### src/rtl/reg_pipe_pkg.sv
// ---------------------------------------------------------------------------
// reg_pipe_pkg
// Shared definitions for the reg_pipe register pipeline.
//   REG_PIPE_DEF_WIDTH : default data width in bits
//   REG_PIPE_DEF_DEPTH : default number of register stages
//   occ_width()        : bit width needed to hold a count of 0..depth
// ---------------------------------------------------------------------------
package reg_pipe_pkg;

  localparam int REG_PIPE_DEF_WIDTH = 8;
  localparam int REG_PIPE_DEF_DEPTH = 4;

  // The occupancy counter must represent every value from 0 to depth
  // inclusive, so it needs room for depth+1 distinct values.
  function automatic int occ_width(input int depth);
    return $clog2(depth + 1);
  endfunction

endpackage

### src/rtl/reg_pipe_stage.sv
// ---------------------------------------------------------------------------
// reg_pipe_stage
// One stage of the reg_pipe: a WIDTH-bit data register plus a valid flop.
// Optional synchronous flush is compiled in when REG_PIPE_SCLR_EN is defined.
//
// Ports
//   clk     : clock, rising-edge active
//   rst_n   : asynchronous active-low reset (data=RESET_VAL, valid=0)
//   en      : advance enable; 0 holds data and valid
//   sclr    : synchronous flush (only with REG_PIPE_SCLR_EN)
//   d_in    : data from the previous stage (or the pipe input)
//   v_in    : valid flag from the previous stage (or the pipe input)
//   d_out   : registered data
//   v_out   : registered valid flag
// ---------------------------------------------------------------------------
module reg_pipe_stage
  import reg_pipe_pkg::*;
#(
  parameter int                 WIDTH     = REG_PIPE_DEF_WIDTH,
  parameter logic [WIDTH-1:0]   RESET_VAL = '0
) (
  input  logic             clk,
  input  logic             rst_n,
  input  logic             en,
`ifdef REG_PIPE_SCLR_EN
  input  logic             sclr,
`endif
  input  logic [WIDTH-1:0] d_in,
  input  logic             v_in,
  output logic [WIDTH-1:0] d_out,
  output logic             v_out
);

  // The valid flag always follows its source when advancing, but the data
  // register only captures when the source is valid. A bubble therefore
  // leaves the previous word in place instead of loading garbage.
  always_ff @(posedge clk or negedge rst_n) begin
    if (!rst_n) begin
      d_out <= RESET_VAL;
      v_out <= 1'b0;
    end
`ifdef REG_PIPE_SCLR_EN
    else if (sclr) begin
      d_out <= RESET_VAL;
      v_out <= 1'b0;
    end
`endif
    else if (en) begin
      v_out <= v_in;
      if (v_in) begin
        d_out <= d_in;
      end
    end
  end

endmodule

### src/rtl/reg_pipe.sv
// ---------------------------------------------------------------------------
// reg_pipe
// Parametrised register pipeline carrying a WIDTH-bit word plus a valid flag
// through DEPTH stages, with a per-cycle advance enable and a live count of
// valid words in flight. Generic delay/retiming element between datapath
// blocks.
//
// Build option
//   REG_PIPE_SCLR_EN : when defined, adds the sclr port and synchronous flush.
//
// Parameters
//   WIDTH     : data width in bits (>=1)
//   DEPTH     : number of register stages (>=1)
//   RESET_VAL : value loaded into every data stage on reset/flush
//
// Ports
//   clk     : clock, rising-edge active
//   rst_n   : asynchronous active-low reset
//   en      : advance enable; 0 = whole pipe (and occ) holds
//   sclr    : synchronous flush (only with REG_PIPE_SCLR_EN)
//   d       : input data word
//   d_valid : d carries a valid word
//   q       : data of the last stage
//   q_valid : valid flag of the last stage
//   occ     : number of stages currently holding a valid word
// ---------------------------------------------------------------------------
module reg_pipe
  import reg_pipe_pkg::*;
#(
  parameter int                 WIDTH     = REG_PIPE_DEF_WIDTH,
  parameter int                 DEPTH     = REG_PIPE_DEF_DEPTH,
  parameter logic [WIDTH-1:0]   RESET_VAL = '0
) (
  input  logic                         clk,
  input  logic                         rst_n,
  input  logic                         en,
`ifdef REG_PIPE_SCLR_EN
  input  logic                         sclr,
`endif
  input  logic [WIDTH-1:0]             d,
  input  logic                         d_valid,
  output logic [WIDTH-1:0]             q,
  output logic                         q_valid,
  output logic [occ_width(DEPTH)-1:0]  occ
);

  localparam int               OCC_W   = occ_width(DEPTH);
  localparam logic [OCC_W-1:0] OCC_ONE = OCC_W'(1);

  // Index 0 is the pipe input; index i+1 is the output of stage i.
  logic [WIDTH-1:0] data_s [DEPTH+1];
  logic [DEPTH:0]   valid_s;

  assign data_s[0]  = d;
  assign valid_s[0] = d_valid;

  for (genvar i = 0; i < DEPTH; i++) begin : gen_stage
    reg_pipe_stage #(
      .WIDTH     (WIDTH),
      .RESET_VAL (RESET_VAL)
    ) u_stage (
      .clk   (clk),
      .rst_n (rst_n),
      .en    (en),
`ifdef REG_PIPE_SCLR_EN
      .sclr  (sclr),
`endif
      .d_in  (data_s[i]),
      .v_in  (valid_s[i]),
      .d_out (data_s[i+1]),
      .v_out (valid_s[i+1])
    );
  end

  // The last stage drives the outputs directly.
  assign q       = data_s[DEPTH];
  assign q_valid = valid_s[DEPTH];

  // Occupancy is tracked incrementally: a word entering adds one, a word
  // leaving (the registered q_valid shifting out) subtracts one. Entry and
  // exit on the same edge cancel. When the pipe is full, q_valid is
  // necessarily 1, so the count can never exceed DEPTH.
  always_ff @(posedge clk or negedge rst_n) begin
    if (!rst_n) begin
      occ <= '0;
    end
`ifdef REG_PIPE_SCLR_EN
    else if (sclr) begin
      occ <= '0;
    end
`endif
    else if (en) begin
      case ({d_valid, q_valid})
        2'b10:   occ <= occ + OCC_ONE;
        2'b01:   occ <= occ - OCC_ONE;
        default: occ <= occ;
      endcase
    end
  end

endmodule

### config.mk
export PLATFORM = asap7
export DESIGN_NAME = reg_pipe
export DESIGN_NICKNAME = d
export VERILOG_FILES = /design/src/rtl/reg_pipe_pkg.sv /design/src/rtl/reg_pipe_stage.sv /design/src/rtl/reg_pipe.sv
export SDC_FILE = /design/constraint.sdc
export NUM_CORES = 1
export LEC_CHECK = 0
export ABC_AREA = 0
export BUFFER_PORTS_ARGS = -buffer_cell BUFx2_ASAP7_75t_R
export CAP_MARGIN = 20
export CELL_PAD_IN_SITES_DETAIL_PLACEMENT = 0
export CELL_PAD_IN_SITES_GLOBAL_PLACEMENT = 1
export CORE_ASPECT_RATIO = 0.7
export CORE_MARGIN = 1
export CORE_UTILIZATION = 35
export CORNER = BC
export DETAILED_ROUTE_END_ITERATION = 10
export HOLD_SLACK_MARGIN = 6.0
export PLACE_DENSITY_LB_ADDON = 0.1
export SETUP_SLACK_MARGIN = 30.0
export SLEW_MARGIN = 5
export SYNTH_ARGS = -nofsm -noshare
export SYNTH_HDL_FRONTEND = slang
export SYNTH_SLANG_ARGS = --single-unit
### constraint.sdc
# times in ps, capacitances in fF
create_clock -name clk -period 127 [get_ports clk]
set_input_delay 12.7 -clock clk [delete_from_list [all_inputs] [get_ports clk]]
set_output_delay 12.7 -clock clk [all_outputs]
set_load 1 [all_outputs]
# After elaboration in Yosys (flattened, before gate mapping)
# Index checks and enable logic that the tools add are counted.
# totals
regBits,39
inputBits,12
out_inout_bits,12
word_cells,20
# classes
n_addsub,2
n_eq_ne,2
muxes,1
n_reduce_logical,6
# ops
operator,count
2-bit AND reduction,5
3-bit case mux with 2 select lines,1
"3-bit by 1-bit adder with 3-bit output, second input constant",1
"3-bit by 1-bit subtractor with 3-bit output, second input constant",1
"2-bit by 1-bit == test with 1-bit output, second input constant",1
"2-bit == test, second input constant",1
2-bit nonzero test,1

# Longest topological paths before layout
# Gate-level depths: netlist of the first run.
# logic_depth
depth_word,3
mapped_depth,4
depth_no_buf,4

# Hierarchy
# A second synthesis of the first run with hierarchy kept.
# hier_totals
hier_cells,180
area_unflattened_um2,27.979
# modules_own_cells
mod,instances,cells_each,area_each_um2,seq_area_each_um2
reg_pipe_stage,4,40,6.299,3.412
reg_pipe,1,20,2.785,1.137

# Worst setup path after synthesis of the first run
# Ideal clock, no wire load.
# synth_timing
path_kind,register -> register
start,register occ[0]
end,register occ[2]
setup_time_ps,15.3
arrival_ps,116.1
required_ps,111.7
setup_slack_ps,-4.4
stages_incl_launch_ff,5
path_buffers,0
period_less_slack_ps,131.4
path_cell_list,DFFASRHQNx1 -> INVx3 -> AND4x1 -> OA21x2 -> XNOR2x1
# synth_via
elab_chain_len,2
word_cells_on_any_way,3
cone_classes,2 x add/sub; 1 x mux
# synth_lines
element,line,rtl
start: declaration,reg_pipe.sv:44,output logic [occ_width(DEPTH)-1:0] occ
start signal: assignment,reg_pipe.sv:94,2'b10: occ <= occ + OCC_ONE;
start signal: assignment,reg_pipe.sv:95,2'b01: occ <= occ - OCC_ONE;
3-bit by 1-bit subtractor with 3-bit output or 3-bit by 1-bit adder with 3-bit output (tied branches),"reg_pipe.sv:95, reg_pipe.sv:94",
3-bit case mux with 2 select lines (*),reg_pipe.sv:93,"case ({d_valid, q_valid})"
# Mark *: on every way between the ends. The rest lies on a longest branch, timed or not.
# A chain may end at the register's enable or synchronous reset.

# Final worst setup path of the first run
# layout_timing
start,register gen_stage[3].u_stage.v_out
end,register occ[2]
# layout_via
elab_chain_len,3
word_cells_on_any_way,5
cone_classes,2 x eq/ne; 1 x mux; 2 x reduce/logical
# layout_lines
element,line,rtl
start: declaration,reg_pipe_stage.sv:31,output logic v_out
start signal: assignment,reg_pipe_stage.sv:49,v_out <= v_in;
2-bit by 1-bit == test with 1-bit output or 2-bit == test (tied branches),reg_pipe.sv:93,
2-bit nonzero test (no source line),n/a,
2-bit AND reduction (no source line),n/a,
# Parallel ways exist; a longest one is shown, timed or not.

==> flow_summary.toml, run 1 <==
[outcome]
status = "finished, violations left"
violations = "setup timing"

[power]
ir_drop_mv = 7.91
powerDensity_nw_per_um2 = 38700
power_leakage_uw = 0.0180

[cts]
numCtsBuffers = 5
cts_tree = "built"
h-tree-depth = 2
max-clock-path-buffers = 2
clock_tree.root_cell = "BUFx2"
clk_pin_slew_worst_paths_ps = 24
cts_sinks = 39
clock_latency_ps = 38

[grt]
grt_max_degree = 22
grt_pass1_vias = 1734
grt_pass1_wl_um = 762
gr-usage-m2_pct = 12.1
busiest_layer = "M2"
use_m4_pct = 1.77
track_usage_pct = 5.28
grtUsagem3_pct = 9.78
overflow = 0

[synth]
synthTopCellsByArea = "DFFASRHQNx1 (57%), AOI21x1 (9.9%), AND3x1 (8.4%)"
syn_inst = 157
synth_cell_types = 18
syn_avg_cell_area_um2 = 0.166
ys_ff_latch = 39
syn_area_um2 = 26.0
synth_top_area_share_pct = 56.9
synth.yosys.seq_area_share_pct = 56.9
yosysTopAreaCell = "DFFASRHQNx1"
yosysWarnings = 1

[floorplanning]
die_width_um = 12.3
rows = 26
initial_core_util_pct = 36.1
coreArea_um2 = 72.0
die-height_um = 9.21
pin_count = 24
dieArea_um2 = 113

[routing]
drc = 0
viasPerCell = 5.53
first_pass_iters = 3
routedWlPerCell_um = 1.44
vias = 1741
detail-route-antenna-nets = 0
drt_iter0_drc = 48
totalWireLength_um = 453

[place]
hpwl_um = 324
placed_area_um2 = 30.9
post-place-cells = 270
io_buffers = 23
pre_cts_ws_ps = -8.02
gp_congestion = 0.519

[timing]
worst_pin_slew_ps = 66.6
finalClockSkew_ps = 3.04
hold_viol_final = 0
whs_ps = 9.14
fmax_mhz = 7270
setup_violations = 5
rsz0062_at_grt = "true"
fin_crit_sh_pct = 108
post-route-worst-setup-slack_ps = -10.6
fin_crit_ps = 138
relSlewSlack_pct = 79.2
finalMaxSlewViolations = 0

[worst_setup_path]
rr_worst_depth = 5
critPathLaunch = "gen_stage[3].u_stage.v_out$_DFFE_PN0P_"
crit_chain = "INVx3 -> BUFx6f -> AND4x1 -> OA21x2 -> XNOR2x1"
end_kind = "register"
cp_max_fo = 3
crit_required_ps = 154
critPathArrivalTime_ps = 165
cp-start-kind = "register"
cpPeakStageDelay_ps = 52
cp_slowest_cell = "DFFASRHQNx1"
critPathKind = "register to register"
rr_startpoint = "gen_stage[3].u_stage.v_out$_DFFE_PN0P_"

[finish]
fin_nets = 276
fin_area_um2 = 35.0
area_growth_pct = 34.5
fin_cells = 315
diodes = 0
drive_gt1_share_pct = 41.1
nFillCells = 400

[run]
drv_cap = 0

[hold_path]
hold_path.class = "input pin to asynchronous set/reset pin"
==> placed cells by master (no fill, tap or decap) <==
cell type,n
NAND2x1,11
AND3x1,25
INVx2,5
BUFx3,34
AND2x4,1
BUFx6f,8
AND4x1,2
OA21x2,14
INVx1,11
NAND2x2,4
OAI21x1,1
AO21x1,2
XNOR2x1,3
XNOR2x2,1
TIEHIx1,39
DFFASRHQNx1,39
AOI21x1,22
BUFx2,38
INVx3,3
==> kinds of logic (layout without fill, tap and decap cells) <==
| logic type | count (synthesis) | in the layout | share of synthesized area, % |
|---|---|---|---|
| flops | 39 | 39 | 56.9 |
| other cells | 1 | 39 | 0.168 |
| simple gates | 43 | 43 | 15.3 |
| buf+inv | 31 | 99 | 8.58 |
| xor+xnor | 4 | 4 | 2.64 |
| compound gates | 39 | 39 | 16.5 |
==> cells in the mapped netlist, drive strengths merged <==
cell type and instances:
OAI21 1, OA21 14, AND2 1, AND3 25
XNOR2 4, AND4 2, AO21 2, AOI21 22
INV 18, DFFASRHQN 39, TIEHI 1, NAND2 15
BUF 13
==> critical path, delay by kind of cell (launching register included) <==
family / cells / cell delay, ps
xor gates and xnor gates: 1 / 16
buffers and inverters: 2 / 22
AOI/OAI and AO/OA: 1 / 18
DFF: 1 / 52
and+or+nand+nor: 1 / 20
==> metal layers <==
layer	part of all wire (%)	routed length, um	vias to the layer above
M1	-	-	673
M2	42	192	987
M3	47	215	58
M4	4.9	22	23
M5	4.9	22	0
M6	0	0	0
M7	0	0	-
==> registers in the layout, indices dropped and copies added, names as in the netlist <==
| name | cells |
|---|---|
| gen_stage.u_stage.v_out | 4 |
| gen_stage.u_stage.d_out | 32 |
| occ | 3 |
==> where the power goes <==
part	total, uW	switching [uW]	internal (uW)
clock	202	138	63.5
sequential	664	82.3	581
combinational	488	201	287
==> layout make-up <==
type                       count  area [um^2]  area share, %
clock buffer                   6        0.437           1.25
inverter                      18        0.933           2.67
multi-input combinational     86         9.05           25.9
sequential                    39         14.8           42.3
tap                           52         1.52           4.34
tie                           39         1.71           4.88
timing repair buffer          74         6.47           18.5
timing repair inverter         1       0.0583          0.167
==> metrics by stage <==
stage | util (%) | total power (uW) | TNS [ps]
6_report | 48.5 | 1350 | -32.4
5_1_grt | 48.5 | 1410 | -58.5
4_1_cts | 48.0 | 1350 | -29.8
3_5_place_dp | 42.9 | 1050 | -11.6
3_3_place_gp | 42.9 | 1050 | -4.48
2_1_floorplan | - | 952 | -5.12
==> path summary, 6_finish.rpt <==
| path | end | slack, ps |
|---|---|---|
| min reg2reg | gen_stage[1].u_stage.d_out[7]$_DFFE_PN0P_ | 38 |
| max | occ[2]$_DFFE_PN0P_ | -11 |
| max reg2reg | occ[2]$_DFFE_PN0P_ | -11 |
| max in group asynchronous | gen_stage[1].u_stage.d_out[1]$_DFFE_PN0P_ | 84 |
| min | gen_stage[0].u_stage.d_out[0]$_DFFE_PN0P_ | 9 |
| min in group clk | gen_stage[0].u_stage.d_out[1]$_DFFE_PN0P_ | 10 |
==> what timing repair did <==
| action | in CTS | in global routing |
|---|---|---|
| resized for setup | 22 | 0 |
| pin swaps | 7 | 8 |
| hold buffers | 21 | 0 |
| setup endpoints to repair | 42 | 43 |
| setup buffers | 13 | 4 |
| endpoints found under the hold margin | 27 | 0 |
| gates cloned | 1 | 0 |
(Power assumes the default switching activity.)
==> run 2: changes to the inputs <==
- SYNTH_HIERARCHICAL: default -> 1
- SYNTH_MINIMUM_KEEP_SIZE: default -> 0
==> run 2 against run 1 <==
Effect of this change: the run still ends with setup timing unresolved; combinational power increased by 28%; via count decreased by 1.4%; clock skew is 0.65 ps lower; routed wire length decreased by 5.5%; utilization decreased by 1.1 points; synthesized cell count increased by 15%; critical path type is now register to output pin; highest routed layer unchanged.
==> flow_summary.toml, run 2 <==
[synth]
yosysWarnings = 36
synth_ff_type = "DFFASRHQNx1"
synth_top_area_share_pct = 52.8
yosysTopAreaCell = "DFFASRHQNx1"
synth.yosys.seq_area_share_pct = 52.8
ys_ff_latch = 39
syn_inst = 180
synth_cell_types = 17
syn_avg_cell_area_um2 = 0.155
synthTopCellsByArea = "DFFASRHQNx1 (53%), AOI21x1 (13%), AO21x2 (13%)"
syn_area_um2 = 28.0
yosysMostFrequentCell = "INVx1"
netlist_top_cells_count = "INVx1 (43), DFFASRHQNx1 (39), AO21x2 (36), AOI21x1 (32), TIEHIx1 (5)"
async_flop_share_pct = 100

[place]
io_buffers = 23
hpwl_um = 320
gp_congestion = 0.509

[floorplanning]
rows = 27
pin_count = 24
dieArea_um2 = 120
die-height_um = 9.48
die_width_um = 12.7
initial_core_util_pct = 36.1
coreArea_um2 = 77.6

[cts]
cts_sinks = 39
numCtsBuffers = 5
clock_latency_ps = 41
cts_tree = "built"
clk_pin_slew_worst_paths_ps = 17
max-clock-path-buffers = 2
clock_tree.root_cell = "BUFx4"
h-tree-depth = 2

[timing]
fin_crit_ps = 133
setup_violations = 6
finalMaxSlewViolations = 0
relSlewSlack_pct = 77.4
worst_pin_slew_ps = 72.4
rsz0062_at_grt = "true"
whs_ps = 8.16
post-route-worst-setup-slack_ps = -6.10
hold_viol_final = 0
fmax_mhz = 7510
finalClockSkew_ps = 2.39
fin_crit_sh_pct = 105
fin_tns_setup_ps = -17.5

[power]
pwr-share-seq_pct = 41.0
ir_drop_mv = 12.3
intPower_uw = 1130
pwr-share-comb_pct = 38.6
power_frac_clock_pct = 20.4
switchingPower_uw = 483
power_leakage_uw = 0.0164
p_sw_share_pct = 29.9
powerDensity_nw_per_um2 = 43900
power.total_uw = 1620

[routing]
vias = 1716
viasPerCell = 5.06
drt_iter0_drc = 17
totalWireLength_um = 428
routedWlPerCell_um = 1.26
detail-route-antenna-nets = 0
first_pass_iters = 2
drc = 0

[finish]
reg.largest.list = "gen_stage.u_stage/d_out (32), gen_stage.u_stage/v_out (4), occ (3)"
drive_gt1_share_pct = 46.0
final_cell_mix = "DFFASRHQNx1 (39), TIEHIx1 (39), INVx1 (38)"
area_growth_pct = 31.6
largest_reg_flops = 32
fin_nets = 297
max_flop_register = "gen_stage.u_stage/d_out"
nFillCells = 441
diodes = 0

[grt]
grt_max_degree = 19
overflow = 0
grt_pass1_vias = 1724
track_usage_pct = 4.88
grt_pass1_wl_um = 764

[worst_setup_path]
crit_required_ps = 114
crit_chain = "INVx3 -> BUFx3"
cp_slowest_cell = "DFFASRHQNx1"
critPathTopFamily = "flip-flops"
cp_max_fo = 4
path_buf_inv = 2
cpPeakStageDelay_ps = 55
cp-start-kind = "register"
critPathArrivalTime_ps = 120
end_kind = "output pin"
critPathKind = "register to output pin"

[hold_path]
hold_path.class = "input pin to register"

[outcome]
violations = "setup timing"
status = "finished, violations left"

[run]
drv_cap = 0
## run 2: cell types whose count changed after synthesis, sizes merged
cell	before	now
AO21	2	36
INV	18	45
XNOR2	4	3
NAND2	15	0
OAI21	1	0
TIEHI	1	5
OA21	14	2
XOR2	0	1
AND3	25	2
AND2	1	5
AOI21	22	32
BUF	13	8
## run 2: worst min-delay path, stage by stage
cell    delay (ps)
BUFx2           10
BUFx2           12
BUFx2           12
AO21x2          16
## run 2: final timing paths
path,endpoint,slack [ps],from,cells after the start
max,occ[0],-6,occ[0]$_DFFE_PN0P_,2
min,gen_stage[0].u_stage/d_out[2]$_DFFE_PN0P_,8,d[2],4
max reg2reg,occ[0]$_DFFE_PN0P_,-5,gen_stage[3].u_stage/v_out$_DFFE_PN0P_,4
min reg2reg,occ[2]$_DFFE_PN0P_,49,occ[2]$_DFFE_PN0P_,2
max in group asynchronous,gen_stage[1].u_stage/v_out$_DFFE_PN0P_,88,rst_n,5
min in group asynchronous,gen_stage[0].u_stage/d_out[6]$_DFFE_PN0P_,16,rst_n,5
## run 2: power groups by stage
stage	Clock, uW	Combinational [uW]	Sequential [uW]
finish	329	623	662
global route	346	658	672
CTS	336	621	665
detailed placement	0	496	685
global placement	0	494	684
floorplan	0	371	678
## run 2: metrics by stage
stage               instances  utilization (%)  cell area (um^2)  setup WS [ps]
floorplan                 214                -              29.5          -1.92
global placement          297             42.0              32.6          -3.94
detailed placement        297             42.0              32.6          -4.81
CTS                       337             47.3              36.7          -6.97
global route              339             47.5              36.8          -11.0
finish                    339             47.5              36.8          -6.10
## run 2: area by class of cell
type | instances | area [um^2] | area share, %
Inverter | 45 | 2.08 | 5.66
Timing Repair Buffer | 69 | 6.05 | 16.4
Sequential cell | 39 | 14.8 | 40.1
Multi-Input combinational cell | 86 | 9.71 | 26.4
Clock buffer | 7 | 0.919 | 2.49
Tie cell | 39 | 1.71 | 4.63
Tap cell | 54 | 1.57 | 4.28
## run 2: cell families after synthesis
| family | after synthesis | share of synthesized area (%) |
|---|---|---|
| buffers and inverters | 53 | 13.0 |
| other | 5 | 0.782 |
| flip-flops | 39 | 52.8 |
| XOR/XNOR | 4 | 2.40 |
| AND/OR/NAND/NOR | 9 | 3.75 |
| AO/OA/AOI/OAI | 70 | 27.2 |
## run 2: timing repair
| item | CTS | global route |
|---|---|---|
| cloned | 3 | 0 |
| hold buffers | 20 | 0 |
| setup buffers | 10 | 2 |
| endpoints found under the hold margin | 47 | 0 |
| resized for setup | 24 | 0 |
| endpoints found under the setup margin | 42 | 43 |
| pin swaps | 16 | 0 |
## run 2: per-layer routing
layer	GRT usage [%]	vias up	wire length (um)
M7	0	-	0
M5	1.35	0	10
M1	-	728	-
M2	10.9	916	186
M3	9.61	57	199
M6	0	0	0
M4	2.02	15	31
==> run 3: changes to the inputs <==
- ABC_AREA: 0 -> 1
==> run 3 against run 2 <==
Effect of this change: the run still ends with setup timing unresolved; sequential cell count unchanged; power rose by 12%; die area up 26%; cell area grew 36%; utilization grew 1.4 points; critical path type is now register to register; largest power group is now combinational logic; highest routed layer unchanged.
==> flow_summary.toml, run 3 <==
[synth]
synth.yosys.seq_area_share_pct = 40.0
yosysMostFrequentCell = "INVx1"
syn_avg_cell_area_um2 = 0.142
syn_area_um2 = 36.9
ys_ff_latch = 39
synth_cell_types = 16
yosysTopAreaCell = "DFFASRHQNx1"
synthTopCellsByArea = "DFFASRHQNx1 (40%), NAND3x1 (14%), AOI21x1 (10%)"
yosysWarnings = 36
netlist_top_cells_count = "INVx1 (68), DFFASRHQNx1 (39), NAND2x1 (36), AOI21x1 (33), NAND3x1 (33)"
synth_top_area_share_pct = 40.0
synth_ff_type = "DFFASRHQNx1"
syn_inst = 260
async_flop_share_pct = 100

[grt]
grt_pass1_wl_um = 1010
grt_max_degree = 18
overflow = 0
track_usage_pct = 5.12
grt_pass1_vias = 2256

[power]
power.total_uw = 1810
powerDensity_nw_per_um2 = 36300
power_leakage_uw = 0.0255
ir_drop_mv = 6.27

[cts]
numCtsBuffers = 5
clock_tree.root_cell = "BUFx4"
max-clock-path-buffers = 2
cts_tree = "built"
h-tree-depth = 2
clock_latency_ps = 42
cts_sinks = 39
clk_pin_slew_worst_paths_ps = 16

[routing]
wl_m3_um = 251
m2_length_um = 262
detail-route-antenna-nets = 0
first_pass_iters = 3
routedWlPerCell_um = 1.26
vias = 2268
viasPerCell = 5.10
drc = 0
m4_length_um = 30
totalWireLength_um = 562
drt_iter0_drc = 47

[outcome]
status = "finished, violations left"
violations = "setup timing"

[floorplanning]
coreArea_um2 = 102
die-height_um = 10.6
die_width_um = 14.3
rows = 31
initial_core_util_pct = 36.2
pin_count = 24
dieArea_um2 = 151

[timing]
rsz0062_at_grt = "true"
whs_ps = 7.99
fin_tns_setup_ps = -39.1
post-route-worst-setup-slack_ps = -12.3
worst_pin_slew_ps = 49.5
setup_violations = 5
hold_viol_final = 0
fmax_mhz = 7180
relSlewSlack_pct = 84.5
finalClockSkew_ps = 2.78
fin_crit_sh_pct = 110
fin_crit_ps = 139
finalMaxSlewViolations = 0

[worst_setup_path]
critPathArrivalTime_ps = 169
cp_max_fo = 3
critPathKind = "register to register"
end_kind = "register"
crit_required_ps = 157
cp-start-kind = "register"
rr_worst_depth = 7

[finish]
reg.largest.list = "gen_stage.u_stage/d_out (32), gen_stage.u_stage/v_out (4), occ (3)"
final_cell_mix = "INVx1 (63), BUFx3 (45), DFFASRHQNx1 (39), TIEHIx1 (39), NAND2x1 (36)"
max_flop_register = "gen_stage.u_stage/d_out"
area_growth_pct = 35.3
fin_nets = 396
drive_gt1_share_pct = 39.7
largest_reg_flops = 32
diodes = 0
final_common_cell = "INVx1"

[place]
hpwl_um = 390
gp_congestion = 0.511
io_buffers = 23

[hold_path]
whs_path_depth = 5
hold_path.class = "input pin to register"

[run]
drv_cap = 0
run 3: cell type report:
type | count | area, um^2
Sequential cell | 39 | 14.8
Multi-Input combinational cell | 125 | 18.2
Inverter | 75 | 3.47
Tap cell | 62 | 1.81
Fill cell | 575 | 52.2
Timing Repair Buffer | 99 | 9.48
Clock buffer | 6 | 0.583
Tie cell | 39 | 1.71
run 3: path summary, 6_finish.rpt:
| path | start | endpoint | slack, ps |
|---|---|---|---|
| setup / recovery | gen_stage[3].u_stage/v_out$_DFFE_PN0P_ | occ[2]$_DFFE_PN0P_ | -12 |
| hold / removal | d_valid | occ[2]$_DFFE_PN0P_ | 8 |
| setup reg to reg | gen_stage[3].u_stage/v_out$_DFFE_PN0P_ | occ[2]$_DFFE_PN0P_ | -12 |
| hold reg to reg | gen_stage[0].u_stage/d_out[1]$_DFFE_PN0P_ | gen_stage[0].u_stage/d_out[1]$_DFFE_PN0P_ | 47 |
| max in group asynchronous | rst_n | gen_stage[0].u_stage/d_out[6]$_DFFE_PN0P_ | 86 |
| min in group asynchronous | rst_n | gen_stage[3].u_stage/d_out[7]$_DFFE_PN0P_ | 15 |
run 3: report_power, final:
group	total [uW]	switching [uW]	internal [uW]
logic	924	468	456
clock network	252	147	105
registers	639	84.0	555
total	1810	698	1120
run 3: cells by family after synthesis:
family | after synthesis | share of synthesized area (%)
buffers and inverters | 91 | 18.0
and+or+nand+nor | 83 | 27.8
other | 5 | 0.592
xor gates and xnor gates | 2 | 0.869
DFF | 39 | 40.0
AOI/OAI and AO/OA | 40 | 12.7
run 3: per-layer routing:
layer,share of wire [%],GRT usage (%),up-vias
M6,0,0,0
M5,3.0,1.43,0
M2,47,12.6,1255
M1,-,-,944
M4,5.3,1.80,18
M7,0,0,-
M3,45,9.23,51
run 3: critical path: stages, from the launching register on:
cell	delay, ps
DFFASRHQNx1	47
INVx2	14
INVx2	10
NAND2x1	10
AOI21x1	16
INVx3	12
OAI21x1	10
NAND2x2	9
run 3: through the flow:
step	setup WS, ps	utilization [%]	area (um^2)	std cells
detailed placement	-12.0	43.5	44.5	390
finish	-12.3	48.9	50.0	445
global route	-16.3	48.9	50.0	445
floorplan	-11.7	-	41.2	294
global placement	-11.2	43.5	44.5	390
CTS	-13.0	48.3	49.4	438
run 3: what timing repair did:
action	CTS	global route
hold buffers	21	0
resized for setup	30	0
setup buffers	18	7
endpoints found under the setup margin	42	42
cloned	3	0
pin swaps	24	2
endpoints found under the hold margin	48	0
